[config.mk]
export PLATFORM = ihp-sg13g2
export DESIGN_NAME = popcount_seq_flat
export DESIGN_NICKNAME = d
export VERILOG_FILES = /design/src/rtl/popcount_if.sv /design/src/rtl/popcount_seq.sv /design/src/flat_wrapper.sv
export SDC_FILE = /design/constraint.sdc
export NUM_CORES = 1
export LEC_CHECK = 0
export BUFFER_PORTS_ARGS = -buffer_cell sg13g2_buf_2
export CAP_MARGIN = 20
export CORE_MARGIN = 24
export CORE_UTILIZATION = 30
export DETAILED_ROUTE_END_ITERATION = 10
export HOLD_SLACK_MARGIN = 0.05
export PLACE_DENSITY_LB_ADDON = 0.12
export SKIP_LAST_GASP = 1
export SLEW_MARGIN = 25
export SYNTH_ARGS = -nofsm -noshare
export SYNTH_HDL_FRONTEND = slang
export SYNTH_SLANG_ARGS = --single-unit
[constraint.sdc]
create_clock -name clk -period 4.4 [get_ports clk]
set_clock_uncertainty 0.1 [all_clocks]
set_input_delay 0.44 -clock clk [delete_from_list [all_inputs] [get_ports clk]]
set_output_delay 0.44 -clock clk [all_outputs]
set_load 0.02 [all_outputs]
[src/rtl/popcount_if.sv]
// popcount_if: valid/ready word-in, count-out handshake bundle for popcount_seq
//   master (source/sink side): drives in_valid, in_data, in_mode and out_ready
//   slave  (counter side):     drives in_ready, out_valid, out_count and the flags
interface popcount_if #(
  parameter int WIDTH = 32
);
  localparam int CW = $clog2(WIDTH + 1);
  logic             in_valid;
  logic             in_ready;
  logic [WIDTH-1:0] in_data;
  logic             in_mode;
  logic             out_valid;
  logic             out_ready;
  logic [CW-1:0]    out_count;
  logic             out_parity;
  logic             out_all;
  logic             out_none;
  modport master (
    output in_valid, in_data, in_mode, out_ready,
    input  in_ready, out_valid, out_count, out_parity, out_all, out_none
  );
  modport slave (
    input  in_valid, in_data, in_mode, out_ready,
    output in_ready, out_valid, out_count, out_parity, out_all, out_none
  );
endinterface

[src/rtl/popcount_seq.sv]
// popcount_seq: multi-cycle one/zero counter, CHUNK bits per clock, with saturating running total
//   clk, rst_n      : clock, asynchronous active-low reset
//   bus (slave)     : word in (in_valid/in_ready/in_data/in_mode), result out
//                     (out_valid/out_ready/out_count/out_parity/out_all/out_none)
//   clear           : synchronous clear of total/total_sat
//   total/total_sat : saturating sum of delivered counts, sticky clip flag
module popcount_seq #(
  parameter int WIDTH = 32,
  parameter int CHUNK = 8,
  parameter int ACC_W = 16
) (
  input  logic             clk,
  input  logic             rst_n,
  popcount_if.slave        bus,
  input  logic             clear,
  output logic [ACC_W-1:0] total,
  output logic             total_sat
);
  localparam int CW    = $clog2(WIDTH + 1);
  localparam int NSTEP = WIDTH / CHUNK;
  localparam int SW    = NSTEP > 1 ? $clog2(NSTEP) : 1;
  localparam int TW    = (ACC_W > CW ? ACC_W : CW) + 1;
  localparam logic [1:0] IDLE = 2'd0;
  localparam logic [1:0] SCAN = 2'd1;
  localparam logic [1:0] DONE = 2'd2;
  generate
    if (WIDTH < 1 || CHUNK < 1 || WIDTH % CHUNK != 0) begin : g_bad
      $error("popcount_seq: WIDTH must be >= 1 and a multiple of CHUNK");
    end
  endgenerate
  logic [1:0]       state;
  logic [WIDTH-1:0] shreg;
  logic [CW-1:0]    acc, pc, sum, count;
  logic [SW-1:0]    step;
  logic             valid, parity, all_f, none_f;
  logic             accept, hs_out, ovf;
  logic [TW-1:0]    t_sum;
  assign bus.in_ready   = state == IDLE || (state == DONE && bus.out_ready);
  assign bus.out_valid  = valid;
  assign bus.out_count  = count;
  assign bus.out_parity = parity;
  assign bus.out_all    = all_f;
  assign bus.out_none   = none_f;
  assign accept = bus.in_valid && bus.in_ready;
  assign hs_out = valid && bus.out_ready;
  always_comb begin
    pc = '0;
    for (int i = 0; i < CHUNK; i++) pc = pc + CW'(shreg[i]);
  end
  assign sum = acc + pc;
  // clear during a handshake restarts the total from this single count
  assign t_sum = TW'(clear ? '0 : total) + TW'(count);
  assign ovf   = t_sum > TW'({ACC_W{1'b1}});
  always_ff @(posedge clk or negedge rst_n) begin
    if (!rst_n) begin
      state     <= IDLE;
      shreg     <= '0;
      acc       <= '0;
      step      <= '0;
      valid     <= 1'b0;
      count     <= '0;
      parity    <= 1'b0;
      all_f     <= 1'b0;
      none_f    <= 1'b0;
      total     <= '0;
      total_sat <= 1'b0;
    end else begin
      if (accept) begin
        shreg <= bus.in_mode ? ~bus.in_data : bus.in_data;
        acc   <= '0;
        step  <= '0;
        valid <= 1'b0;
        state <= SCAN;
      end else if (state == SCAN) begin
        shreg <= shreg >> CHUNK;
        acc   <= sum;
        step  <= step + 1'b1;
        if (step == SW'(NSTEP - 1)) begin
          count  <= sum;
          parity <= sum[0];
          all_f  <= sum == CW'(WIDTH);
          none_f <= sum == '0;
          valid  <= 1'b1;
          state  <= DONE;
        end
      end else if (hs_out) begin
        valid <= 1'b0;
        state <= IDLE;
      end
      if (hs_out) begin
        total     <= ovf ? {ACC_W{1'b1}} : t_sum[ACC_W-1:0];
        total_sat <= (!clear && total_sat) || ovf;
      end else if (clear) begin
        total     <= '0;
        total_sat <= 1'b0;
      end
    end
  end
endmodule

[src/flat_wrapper.sv]
// flat-port wrapper written by rule: the top's interface ports become plain ports
module popcount_seq_flat 
#(
  parameter int WIDTH = 32,
  parameter int CHUNK = 8,
  parameter int ACC_W = 16
)
  (clk, rst_n, clear, total, total_sat, bus_in_valid, bus_in_data, bus_in_mode, bus_out_ready, bus_in_ready, bus_out_valid, bus_out_count, bus_out_parity, bus_out_all, bus_out_none);
  popcount_if #(.WIDTH(WIDTH)) bus_i ();
  input  logic clk;
  input  logic rst_n;
  input  logic clear;
  output logic [ACC_W-1:0] total;
  output logic total_sat;
  input wire logic [$bits(bus_i.in_valid)-1:0] bus_in_valid;
  input wire logic [$bits(bus_i.in_data)-1:0] bus_in_data;
  input wire logic [$bits(bus_i.in_mode)-1:0] bus_in_mode;
  input wire logic [$bits(bus_i.out_ready)-1:0] bus_out_ready;
  output wire logic [$bits(bus_i.in_ready)-1:0] bus_in_ready;
  output wire logic [$bits(bus_i.out_valid)-1:0] bus_out_valid;
  output wire logic [$bits(bus_i.out_count)-1:0] bus_out_count;
  output wire logic [$bits(bus_i.out_parity)-1:0] bus_out_parity;
  output wire logic [$bits(bus_i.out_all)-1:0] bus_out_all;
  output wire logic [$bits(bus_i.out_none)-1:0] bus_out_none;
  assign bus_i.in_valid = bus_in_valid;
  assign bus_i.in_data = bus_in_data;
  assign bus_i.in_mode = bus_in_mode;
  assign bus_i.out_ready = bus_out_ready;
  assign bus_in_ready = bus_i.in_ready;
  assign bus_out_valid = bus_i.out_valid;
  assign bus_out_count = bus_i.out_count;
  assign bus_out_parity = bus_i.out_parity;
  assign bus_out_all = bus_i.out_all;
  assign bus_out_none = bus_i.out_none;
  popcount_seq #(.WIDTH(WIDTH), .CHUNK(CHUNK), .ACC_W(ACC_W)) u_core (.clk(clk), .rst_n(rst_n), .bus(bus_i), .clear(clear), .total(total), .total_sat(total_sat));
endmodule
# Yosys cells after proc, flatten, opt, wreduce, memory -nomap -nowiden
# Index checks and enable logic that the tools add are counted.
[totals] elab_cells=64 out_inout_bits=28 input_bits=38 register_bits=69
[op_classes] reduce_logical=14 mux=21 eq_ne=5 n_bitwise=2 n_addsub=10 order_cmp=1
[ops] cell="two-way mux 32 bit" count=3
[ops] cell="two-way mux 16 bit" count=4
[ops] cell="adder 6 x 1 -> 6 bit" count=6
[ops] cell="NOT 32 bit" count=1
[ops] cell="adder 17 x 6 -> 17 bit" count=1
[ops] cell="greater-than comparator 17 x 16 -> 1 bit (second input constant)" count=1
[ops] cell="two-way mux 2 bit" count=6
[ops] cell="two-way mux 6 bit" count=2
[ops] cell="adder 6 bit" count=1
[ops] cell="equality test 6 bit (second input constant)" count=1
[ops] cell="logical NOT 6 bit" count=1
[ops] cell="two-way mux 1 bit" count=6
[ops] cell="equality test 2 bit (second input constant)" count=2
[ops] cell="logical AND 1 bit" count=4
[ops] cell="nonzero test 2 bit" count=2
[ops] cell="!= test 3 x 2 -> 1 bit (second input constant)" count=1
[ops] cell="AND reduction 3 bit" count=1
[ops] cell="nonzero test 3 bit" count=1
[ops] cell="adder 1 x 1 -> 2 bit" count=1
[ops] cell="adder 2 x 1 -> 2 bit (second input constant)" count=1
[ops] cell="equality test 2 x 1 -> 1 bit (second input constant)" count=1
[ops] cell="logical NOT 2 bit" count=1
[ops] cell="logical OR 1 bit" count=2
[ops] cell="AND reduction 2 bit" count=1
[ops] cell="other kinds (2)" count=2

# Longest topological paths before layout
# Gate-level depths: netlist of the first run.
[logic_depth] depth_word=10 mapped_depth=13 ltp_nobuf=10

# Least setup slack after synthesis of the first run
# No wires, ideal clock.
[synth_timing] path_kind="input -> register" startpoint="input port clear" endpoint="register u_core.total[14]" required_time_ns=4.178 path_slack_ns=2.504 setup_time_ns=0.122 stages=10 n_path_buf=1 arrival_ns=1.674 path_cell_list="buf_1 -> inv_1 -> a21oi_1 -> nor2_1 -> o21ai_1 -> a22oi_1 -> nor2_1 -> nor2_2 -> nand3_1 -> mux2_1"
[synth_between] elab_chain_len=5 word_cells_on_any_way=6 classes_between="1 x add/sub; 1 x order compare; 3 x mux; 1 x reduce/logical"
[synth_lines] item="from (decl)" line="flat_wrapper.sv:12" source="input logic clear;"
[synth_lines] item="two-way mux 16 bit" line="popcount_seq.sv:52" source="assign t_sum = TW'(clear ? '0 : total) + TW'(count);"
[synth_lines] item="adder 17 x 6 -> 17 bit" line="popcount_seq.sv:52"
[synth_lines] item="greater-than comparator 17 x 16 -> 1 bit" line="popcount_seq.sv:53" source="assign ovf = t_sum > TW'({ACC_W{1'b1}});"
[synth_lines] item="two-way mux 16 bit" line="popcount_seq.sv:91" source="total <= ovf ? {ACC_W{1'b1}} : t_sum[ACC_W-1:0];"
[synth_lines] item="two-way mux 16 bit" line="popcount_seq.sv:90" source="if (hs_out) begin"
[synth_lines] item="to (signal assigned)" line="popcount_seq.sv:91"
[synth_lines] item="to (decl)" line="popcount_seq.sv:16" source="output logic [ACC_W-1:0] total,"
# Several ways; a longest one is shown, not always the timed one.
# A chain may end at the register's enable or synchronous reset.

# Worst setup path after layout of the first run
[layout_timing] startpoint="register u_core.shreg[1]" endpoint="register u_core.none_f (netlist: u_core.bus.out_none)"
[layout_between] elab_chain_len=9
[layout_lines] item="from (decl)" line="popcount_seq.sv:32" source="logic [WIDTH-1:0] shreg;"
[layout_lines] item="from (signal assigned)" line="popcount_seq.sv:69" source="shreg <= bus.in_mode ? ~bus.in_data : bus.in_data;"
[layout_lines] item="from (signal assigned)" line="popcount_seq.sv:75" source="shreg <= shreg >> CHUNK;"
[layout_lines] item="adder 1 x 1 -> 2 bit" line="popcount_seq.sv:48" source="for (int i = 0; i < CHUNK; i++) pc = pc + CW'(shreg[i]);"
[layout_lines] item="adder 6 x 1 -> 6 bit (6 in a row)" line="popcount_seq.sv:48"
[layout_lines] item="adder 6 bit" line="popcount_seq.sv:50" source="assign sum = acc + pc;"
[layout_lines] item="logical NOT 6 bit" line="popcount_seq.sv:82" source="none_f <= sum == '0;"
[layout_lines] item="to (signal assigned)" line="popcount_seq.sv:64" source="none_f <= 1'b0;"
[layout_lines] item="to (signal assigned)" line="popcount_seq.sv:82"
[layout_lines] item="to (decl)" line="popcount_seq.sv:35" source="logic valid, parity, all_f, none_f;"
# No other way between the ends.

==> out/summary.txt, run 1 <==
status: finished with violations
failing checks: max-fanout violations
Worst Hold Class: register to register
fin area: 8822 um^2
placed cell areas: 8002 um^2
Initial DRC Count: 146
vias per inst: 5.847
Leak Pwr: 1.020 uW
placer congestion estimate: 0.5049
Netlist cell types: 29
core box area: 24400 um^2
kind of critical path: register to register
mapped cell area: 7454 um^2
tap cells: 0
H-tree levels: 4
root buffer cell: buf_8
R2R Setup Slk: 2.18 ns
GR peak layer: Metal2
largest net degree at the start of global routing: 17
Multi-input gate area: 3788 um^2
Slew Limit Headroom: 83.69%
crit-path max FO: 8
share of cells above drive strength 1: 15.32%
I/O Buffers: 65
CTS clk-pin slew, worst paths: 0.03 ns
setup tns final: 0 ns
Hold-fix buffers, CTS: 0
max-fanout violation count: 1
ant diodes: 0
Max Transition Viols Final: 0
top_reg_cell synth: dfrbpq_1
GRT Overall Usage: 4.864%
RSZ-0062 raised after global routing: no
CTS Buf Count: 17
fin crit period: 2.224 ns
crit path DAT: 2.29 ns
register area share after synthesis: 44.04%
maximum operating frequency: 0.4496 GHz
Final Total Pwr: 3021 uW
Finish-stage setup viols: 0
Final #Nets: 595
MaxCap Viol Count: 0
fillcell total: 1595
Setup Buffers After CTS: 0
Crit path required time: 4.46 ns
Worst setup EP type: register
Metal4 Use GR: 0%
initial antenna violation count: 0
vias in the first global route: 3551
CTS tree: built
Psw: 909.6 uW
P&R area growth vs syn: 18.35%
pre-CTS setup slack: 2.156 ns
Starting Density: 30.55%
Die X: 205.6 um
placed cells: 538
WL final: 14770 um
ANT nets after route: 0
internal power: 2111 uW
routed len/inst: 26.01 um
grt total ovfl: 0
Syn Area/Cell: 15.86 um^2
worst slew pin tran: 0.4090 ns
Clk Latency, worst-skew pair: 0.29 ns
CTS resizes: 0
post-DP HPWL: 11840 um
Sw Share: 30.11%
Synth Register Bits: 67
net count after synthesis: 508
Max VDD drop: 4.649 mV
Core Rows: 41
GRT Metal3 Usage: 7.944%
fin worst setup slack: 2.176 ns
Mapped Cells: 470
crit share post-route: 50.55%
clock sinks: 67
routing usage on Metal2: 11.93%
die area: 42280 um^2
DRC errors left: 0
synth warn: 1
via count: 3321
drt pass-1 iters: 4
Comb pwr share: 33.3%
Final Hold Vio Count: 0
first-pass GRT wire length: 23450 um
Clock power frac: 26.0%
CTS Buffer Depth: 2
Sequential Area: 3282 um^2
die height: 205.6 um
Non-Filler Instances: 568
P per Cell Area: 342.5 nW/um^2
register share of total power: 40.7%
kind of start point of the critical path: register
I/O pins: 66
==> synthesized netlist by cell type, drive strengths merged (4+ instances only) <==
library cell | number | area share [%]
o21ai | 68 | 8.3
nor2b | 11 | 1.3
nand2b | 4 | 0.49
nand4 | 4 | 0.58
mux2 | 30 | 7.3
nor2 | 19 | 2.0
or2 | 7 | 0.85
nand2 | 70 | 6.8
a21oi | 20 | 2.6
xnor2 | 55 | 11
a22oi | 5 | 0.73
dfrbpq | 67 | 44
buf | 35 | 4.3
inv | 12 | 0.88
and2 | 6 | 0.73
a21o | 8 | 1.4
nand3 | 28 | 3.4
and4 | 4 | 0.78
==> stage by stage <==
step | util [%] | hold slack [ns]
floorplan | - | 0.1660
global placement | 32.79 | 0.1780
finish | 36.15 | 0.1826
detailed placement | 32.79 | 0.1780
CTS | 36.15 | 0.1867
global route | 36.15 | 0.1988
==> layout by cell type (no fill, tap or decap), types with 3 or more instances in the layout <==
cell type  netlist  layout
o21ai_1         68      68
nor3_1           3       3
xor2_1           3       3
buf_1           30      38
nand4_1          4       4
nand2_1         70      70
a21o_1           8       8
a221oi_1         3       3
a22oi_1          5       5
nand3_1         28      28
and3_1           3       3
and2_1           6       6
nor2b_1         11      11
and4_1           4       4
or2_1            7       7
xnor2_1         55      55
mux2_1          30      30
dfrbpq_1        67      67
nor2_1          16      16
buf_2            0      65
a21oi_1         18      18
nor2_2           3       3
inv_1           12      25
buf_16           0      16
nand2b_1         4       4
==> power groups by stage <==
stage                     combinational (uW)  sequential, uW  clock, uW
final                                   1010            1230        785
after global routing                    1140            1260        827
after CTS                               1030            1230        801
after detailed placement                1020            1240          0
after global placement                  1020            1240          0
after floorplan                          828            1210          0
==> path summary, 6_finish.rpt <==
path	cells past startpoint	from	end
min reg2reg	2	u_core.bus.out_all	u_core.bus.out_all
max reg2reg	10	u_core.shreg[1]	u_core.bus.out_none
max in group asynchronous	6	rst_n	u_core.bus.out_count[0]
min in group asynchronous	1	rst_n	u_core.shreg[26]
max	10	u_core.shreg[1]	u_core.bus.out_none
min	2	u_core.bus.out_all	u_core.bus.out_all
==> worst max-delay path: stages (launching register included) <==
cell      delay, ns
dfrbpq_1       0.25
xor2_1         0.17
xnor2_1        0.16
a21oi_2        0.11
a21oi_2        0.16
o21ai_1        0.10
a221oi_1       0.37
xnor2_1        0.25
and4_1         0.20
nand3_1        0.11
o21ai_1        0.11
==> routing by layer <==
metal / wire [um] / part of all wire [%] / up-vias
Metal4: 104 / 0.70 / 0
Metal3: 6651 / 45 / 26
Metal2: 8015 / 54 / 1462
Metal5: 0 / 0 / -
Metal1: - / - / 1833
==> sequential cells by signal (all words and copies together), names as in the netlist <==
| name | flops |
|---|---|
| u_core.shreg | 32 |
| u_core.total | 16 |
| u_core.bus.out_all | 1 |
| u_core.bus.out_none | 1 |
| u_core.total_sat | 1 |
| u_core.acc | 6 |
| u_core.bus.out_valid | 1 |
| u_core.state | 1 |
| u_core.step | 2 |
| u_core.bus.out_count | 6 |
==> area by class of cell <==
cell class / count / share of cell area (%)
flip-flops and latches: 67 / 37.21
multi-input cells: 356 / 42.95
inverters: 12 / 0.7404
clock inverters: 13 / 0.8021
clock buffers: 17 / 8.494
repair buffers: 103 / 9.811
==> kinds of logic (layout without fill, tap and decap cells) <==
group / count (synthesis) / count (layout) / share of synthesized area (%)
mux: 30 / 30 / 7.303
compound gates: 104 / 104 / 13.53
flops: 67 / 67 / 44.04
buf+inv: 47 / 145 / 5.136
simple gates: 164 / 164 / 18.70
xor+xnor: 58 / 58 / 11.30
Power figures use the tool's default switching activity.
==> inputs of run 2 (changes only) <==
ABC_AREA = 1   (was default)
clock period = 2.09 ns   (was 4.4 ns; I/O delays follow)
==> run 2 against run 1 <==
Effect of this change:
- the flow still finishes with violations (max-fanout violations)
- maximum frequency grew 7.9%
- clock power up 110%
- via count up 0.63%
- flip-flop and latch count did not move
- critical path depth increased by 11
- global-route usage is 0.13 points higher
- non-clock buffer count up 33
- final area increased by 0.60%
- hold slack got worse by 0.12 ns
- sequential power rose by 120%
- die area shrank 5.2%
- area after synthesis is 6.8% lower
- largest cell class unchanged
==> out/summary.txt, run 2 <==
most common cell after layout, fill and taps aside: nand2_1
Synth Register Bits: 67 (unchanged)
initial antenna violation count: 0 (unchanged)
largest register by flop count: u_core.shreg
I/O Buffers: 65 (unchanged)
Syn Area/Cell: 14.87 um^2 (-6.2%)
fin area: 8874 um^2 (+0.60%)
failing checks: max-fanout violations
worst slew pin tran: 0.3061 ns (-0.1029 ns)
vias in the first global route: 3510 (-1.2%)
GRT Overall Usage: 4.992% (+0.13 points)
Post-synth top cells: nand2_1 (88), dfrbpq_1 (67), o21ai_1 (58)
CTS Buf Count: 17 (unchanged)
clock sinks: 67 (unchanged)
Mapped Cells: 467 (-0.64%)
crit share post-route: 98.59% (+48 points)
I/O pins: 66 (unchanged)
die area: 40060 um^2 (-5.2%)
core box area: 22360 um^2 (-8.4%)
leading area contributor after synthesis: dfrbpq_1
Final Hold Vio Count: 0 (unchanged)
P per Cell Area: 766.8 nW/um^2 (+120%)
placed cell areas: 7718 um^2 (-3.5%)
P&R area growth vs syn: 27.77%
crit path DAT: 2.13 ns (-0.16 ns)
area share of the largest cell type after synthesis: 47.26% (+3.2 points)
WL final: 14680 um (-0.65%)
Max VDD drop: 27.97 mV (+500%)
MaxCap Viol Count: 0 (unchanged)
maximum operating frequency: 0.4853 GHz (+7.9%)
synth warn: 1 (unchanged)
Netlist cell types: 26 (-10%)
root buffer cell: buf_8
status: finished with violations
ANT nets after route: 0 (unchanged)
drt pass-1 iters: 4 (unchanged)
Fin Hold WS: 0.06677 ns (-0.1158 ns)
Max Transition Viols Final: 0 (unchanged)
CTS clk-pin slew, worst paths: 0.03 ns (about the same)
CTS tree: built
CTS Buffer Depth: 2 (unchanged)
grt total ovfl: 0 (unchanged)
register area share after synthesis: 47.26% (+3.2 points)
mapped cell area: 6946 um^2 (-6.8%)
Crit path required time: 2.16 ns (-2.30 ns)
Worst Hold Class: input port to asynchronous set/reset pin
tap cells: 0 (unchanged)
die height: 200.2 um (-2.7%)
max reg flops: 32 (unchanged)
Clk Latency, worst-skew pair: 0.29 ns (about the same)
most frequent cells in the layout: nand2_1 (78), buf_2 (67), dfrbpq_1 (64)
first-pass GRT wire length: 22580 um (-3.7%)
Die X: 200.2 um (-2.7%)
Final #Nets: 638 (+7.2%)
placed cells: 557 (+3.5%)
share of cells above drive strength 1: 23.08% (+7.8 points)
Core Rows: 39 (-4.9%)
Slew Limit Headroom: 87.79% (+4.1 points)
vias per inst: 5.470 (-6.4%)
DRC errors left: 0 (unchanged)
via count: 3342 (+0.63%)
kind of critical path: register to register
fin crit period: 2.060 ns (-0.1638 ns)
placer congestion estimate: 0.5052 (about the same)
Non-Filler Instances: 611 (+7.6%)
top_reg_cell synth: dfrbpq_1
crit-path max FO: 6 (-2)
Initial DRC Count: 92 (-37%)
RSZ-0062 raised after global routing: yes
post-DP HPWL: 11380 um (-3.9%)
ant diodes: 0 (unchanged)
Leak Pwr: 0.8917 uW (-13%)
Starting Density: 31.06% (+0.51 points)
most frequent cell after synthesis: nand2_1
H-tree levels: 4 (unchanged)
Worst setup EP type: register
largest net degree at the start of global routing: 17 (unchanged)
kind of start point of the critical path: register
biggest regs: u_core.shreg (32), u_core.total (16)
Finish-stage setup viols: 0 (unchanged)
net count after synthesis: 505 (-0.59%)
Synth area leaders: dfrbpq_1 (47%), nand2_1 (9.2%), o21ai_1 (7.6%)
routed len/inst: 24.02 um (-7.6%)
Util after Layout: 39.69% (+3.5 points)
max-fanout violation count: 1 (unchanged)
==> run 2: changes by cell type in the layout (fill, tap and decap cells not counted), sizes merged, moves of 24 or more <==
| cell | before | now |
|---|---|---|
| nand2 | 70 | 112 |
| inv | 25 | 56 |
| mux2 | 30 | 0 |
| xor2 | 3 | 35 |
| buf | 120 | 144 |
| xnor2 | 55 | 11 |
==> run 2: path summary, 6_finish.rpt <==
check | startpoint | endpoint | slack [ns] | depth (start not counted)
max | u_core.total[0] | u_core.total_sat | 0.03 | 21
min | rst_n | u_core.acc[2] | 0.07 | 1
max reg2reg | u_core.total[0] | u_core.total_sat | 0.03 | 21
min reg2reg | u_core.total_sat | u_core.total_sat | 0.19 | 2
max in group asynchronous | rst_n | u_core.shreg[0] | 1.22 | 3
min in group clk | bus_in_data[18] | u_core.shreg[18] | 0.07 | 4
==> run 2: cell families after synthesis <==
group / synth area share (%)
flops: 47.26
compound gates: 14.83
buf+inv: 5.983
simple gates: 22.31
xor+xnor: 9.614
==> run 2: critical path, cell delays in order, from the launching register on <==
cell and delay (ns):
dfrbpq_2 0.19, nand2_2 0.07, nor2_2 0.08, a21o_1 0.13, nand2_2 0.05, o21ai_1 0.07, nand2_2 0.09, nand2_2 0.04
nand2_2 0.06, nand2_2 0.05, o21ai_1 0.12, nor2b_2 0.09, nand2_2 0.07, nor2_2 0.07, inv_2 0.04, nor2b_2 0.07
nand2_2 0.06, nor2b_2 0.06, nand4_1 0.12, nand3b_1 0.15, buf_4 0.12, o21ai_1 0.04
==> run 2: per-layer routing <==
metal,GRT usage (%),up-vias,share of wire (%),routed length [um]
Metal4,0,0,0.50,74
Metal2,12.59,1479,57,8418
Metal3,7.892,20,42,6182
Metal1,-,1843,-,-
Metal5,0,-,0,0
==> run 2: metrics by stage <==
stage / power [uW] / setup TNS [ns] / worst slack (ns)
3_5_place_dp: 5110 / -0.4190 / -0.08164
3_3_place_gp: 5080 / -0.005047 / -0.005047
6_report: 6805 / 0 / 0.02956
5_1_grt: 7279 / -1.124 / -0.1075
4_1_cts: 6796 / 0 / 0.002564
2_1_floorplan: 4360 / 0 / 0.1740
==> run 2: report_power, final <==
| group | internal (uW) | switching [uW] |
|---|---|---|
| Combinational | 978 | 1520 |
| Sequential | 2470 | 180 |
| Clock | 1160 | 491 |
| Total | 4610 | 2190 |
==> run 2: timing repair <==
action,CTS,global route
setup buffers,0,15
hold endpoints to repair,9,0
hold buffers,9,0
setup endpoints to repair,0,24
resized for setup,0,22
==> run 2: area by class of cell <==
cell class,instances,area [um^2]
Clock buffer,17,749.3
Clock inverter,13,70.76
Fill cell,1440,13490
Inverter,43,259.5
Multi-Input combinational cell,335,3302
Sequential cell,67,3288
Timing Repair Buffer,136,1205
==> inputs of run 3 (changes only) <==
CTS_BUF_LIST = sg13g2_buf_4 sg13g2_buf_8   (was default)
==> run 3 against run 2 <==
Effect of this change:
- combinational power barely moved
- sequential share of layout area rose by 2.2 points
- critical path depth did not move
- flip-flop and latch count did not move
- setup slack improved by 0.0025 ns
- die area did not move
- cell count fell by 1.1%
- hold slack improved by 0.033 ns
- maximum frequency rose by 0.12%
- the flow still finishes with violations (max-fanout violations)
- highest routed layer unchanged
==> out/summary.txt, run 3 (synthesis results as in run 2) <==
Hold EP: u_core.shreg[30]
vias per inst: 5.517 (+0.86%)
CP Buf/Inv Count: 2 (unchanged)
drt pass-1 iters: 4 (unchanged)
fin area: 8381 um^2 (-5.6%)
placed cell areas: 7718 um^2 (unchanged)
R2R Path End: u_core.total_sat
Crit path required time: 2.09 ns (-0.07 ns)
status: finished with violations
grt total ovfl: 0 (unchanged)
kind of critical path: register to register
GRT Overall Usage: 4.965% (-0.027 points)
R2R Setup Slk: 0.03 ns (about the same)
routed len/inst: 24.14 um (+0.52%)
root buffer cell: buf_8
RR Startpoint: u_core.total[0]
via count: 3332 (-0.30%)
WL final: 14580 um (-0.63%)
most frequent cells in the layout: nand2_1 (82), buf_2 (69), dfrbpq_1 (63)
CTS clk-pin slew, worst paths: 0.03 ns (about the same)
setup tns final: 0 ns (unchanged)
ant diodes: 0 (unchanged)
CTS Buffer Depth: 2 (unchanged)
core box area: 22360 um^2 (unchanged)
post-DP HPWL: 11380 um (unchanged)
RSZ-0062 raised after global routing: yes
fin crit period: 2.058 ns (-0.002461 ns)
Slew Limit Headroom: 88.23% (+0.44 points)
largest net degree at the start of global routing: 17 (unchanged)
CP delay by family, top: simple AND/OR/NAND/NOR gates
kind of start point of the critical path: register
ANT nets after route: 0 (unchanged)
I/O pins: 66 (unchanged)
Starting Density: 31.06% (unchanged)
R2R depth: 21 (unchanged)
max-fanout violation count: 1 (unchanged)
P&R area growth vs syn: 20.66%
Critical Path Source: u_core.total[0]
biggest regs: u_core.shreg (32), u_core.total (16)
CP most frequent cell: nand2_2
fillcell total: 1479 (+2.7%)
die height: 200.2 um (unchanged)
failing checks: max-fanout violations
Die X: 200.2 um (unchanged)
Max VDD drop: 23.90 mV (-15%)
H-tree levels: 4 (unchanged)
share of cells above drive strength 1: 22.85% (-0.23 points)
Finish-stage setup viols: 0 (unchanged)
crit-path max FO: 6 (unchanged)
tap cells: 0 (unchanged)
crit path DAT: 2.06 ns (-0.07 ns)
CTS tree: built
Worst setup EP type: register
fin worst setup slack: 0.03202 ns (+0.002461 ns)
slowest CP cell: dfrbpq_2
die area: 40060 um^2 (unchanged)
CTS Buf Count: 17 (unchanged)
Initial DRC Count: 98 (+6.5%)
maximum operating frequency: 0.4859 GHz (+0.12%)
clock sinks: 67 (unchanged)
Core Rows: 39 (unchanged)
placer congestion estimate: 0.5052 (unchanged)
Clk Latency, worst-skew pair: 0.23 ns (-0.06 ns)
initial antenna violation count: 0 (unchanged)
Worst Hold Class: input port to register
P per Cell Area: 734.4 nW/um^2 (-4.2%)
Final Hold Vio Count: 0 (unchanged)
slowest stage delay, CP: 0.19 ns (about the same)
vias in the first global route: 3477 (-0.94%)
most common cell after layout, fill and taps aside: nand2_1
max reg flops: 32 (unchanged)
DRC errors left: 0 (unchanged)
Leak Pwr: 0.9081 uW (+1.8%)
pre-CTS setup slack: -0.08164 ns (unchanged)
hold_sp: bus_in_data[30]
Max Transition Viols Final: 0 (unchanged)
worst slew pin tran: 0.2952 ns (-0.01094 ns)
I/O Buffers: 65 (unchanged)
hold depth: 3
first-pass GRT wire length: 22440 um (-0.64%)
MaxCap Viol Count: 0 (unchanged)
crit share post-route: 98.47% (-0.12 points)
largest register by flop count: u_core.shreg
CP cell instances: nand2_2, nor2_2, a21o_1, nand2_2, o21ai_1, nand2_2, nand2_2, nand2_2, nand2_2, o21ai_1, nor2b_2, nand2_2, nor2_2, inv_2, nor2b_2, nand2_2, nor2b_2, nand4_1, nand3b_1, buf_2, o21ai_1
Final #Nets: 631 (-1.1%)
## run 3: cell count changes in the layout (fill, tap and decap cells not counted)
cell / previous run / this run
buf_16: 16 / 0
buf_8: 1 / 17
dlygate4sd3_1: 9 / 1
nand2_1: 78 / 82
nand2_2: 34 / 30
buf_2: 67 / 69
a21oi_1: 20 / 21
a21oi_2: 1 / 0
buf_4: 2 / 1
dfrbpq_1: 64 / 63
dfrbpq_2: 3 / 4
## run 3: through the flow
step                      power [uW]  std cells  util, %  hold WS, ns
after CTS                       6140        588    36.71      0.08539
after global routing            6610        604    37.48      0.08957
final                           6155        604    37.48       0.1001
after global placement          5080        557    34.52       0.1851
after detailed placement        5110        557    34.52       0.1906
after floorplan                 4360        467        -       0.1783
## run 3: cell type report
type	instances	area, um^2	area share, %
Clock inverter	13	70.76	0.8443
Timing Repair Buffer	129	1078	12.86
Sequential cell	67	3290	39.25
Multi-Input combinational cell	335	3282	39.16
Clock buffer	17	401.0	4.785
Inverter	43	259.5	3.096
## run 3: power by group
part           switching (uW)  internal [uW]  total (uW)
logic                    1530            968        2490
registers                 180           2470        2650
clock network             397            610        1010
## run 3: how the worst max path moves through the flow
stage          cells past startpoint          endpoint  slack (ns)
2_1_floorplan                     21  u_core.total_sat        0.17
3_3_place_gp                      23  u_core.total_sat      -0.005
3_5_place_dp                      23  u_core.total_sat       -0.08
4_1_cts                           21  u_core.total_sat        0.02
5_1_grt                           21  u_core.total_sat       -0.10
6_report                          21  u_core.total_sat        0.03
## run 3: tightest hold or removal path, delay by kind of cell
kind / cells / cell delay [ns]
AOI/OAI and AO/OA: 2 / 0.12
buffers and inverters: 1 / 0.06
## run 3: repair_timing
| action | 4_1_cts | 5_1_grt |
|---|---|---|
| setup buffers | 0 | 16 |
| endpoints found under the setup margin | 1 | 24 |
| hold endpoints to repair | 1 | 0 |
| gates resized for setup | 1 | 16 |
| pin swaps | 0 | 19 |
| hold buffers | 1 | 0 |
## run 3: metal layers
layer | global-route usage [%] | vias up | wire (um)
Metal1 | - | 1826 | -
Metal4 | 0.02230 | 0 | 126
Metal2 | 12.37 | 1478 | 8204
Metal3 | 7.953 | 28 | 6250
Metal5 | 0 | - | 0
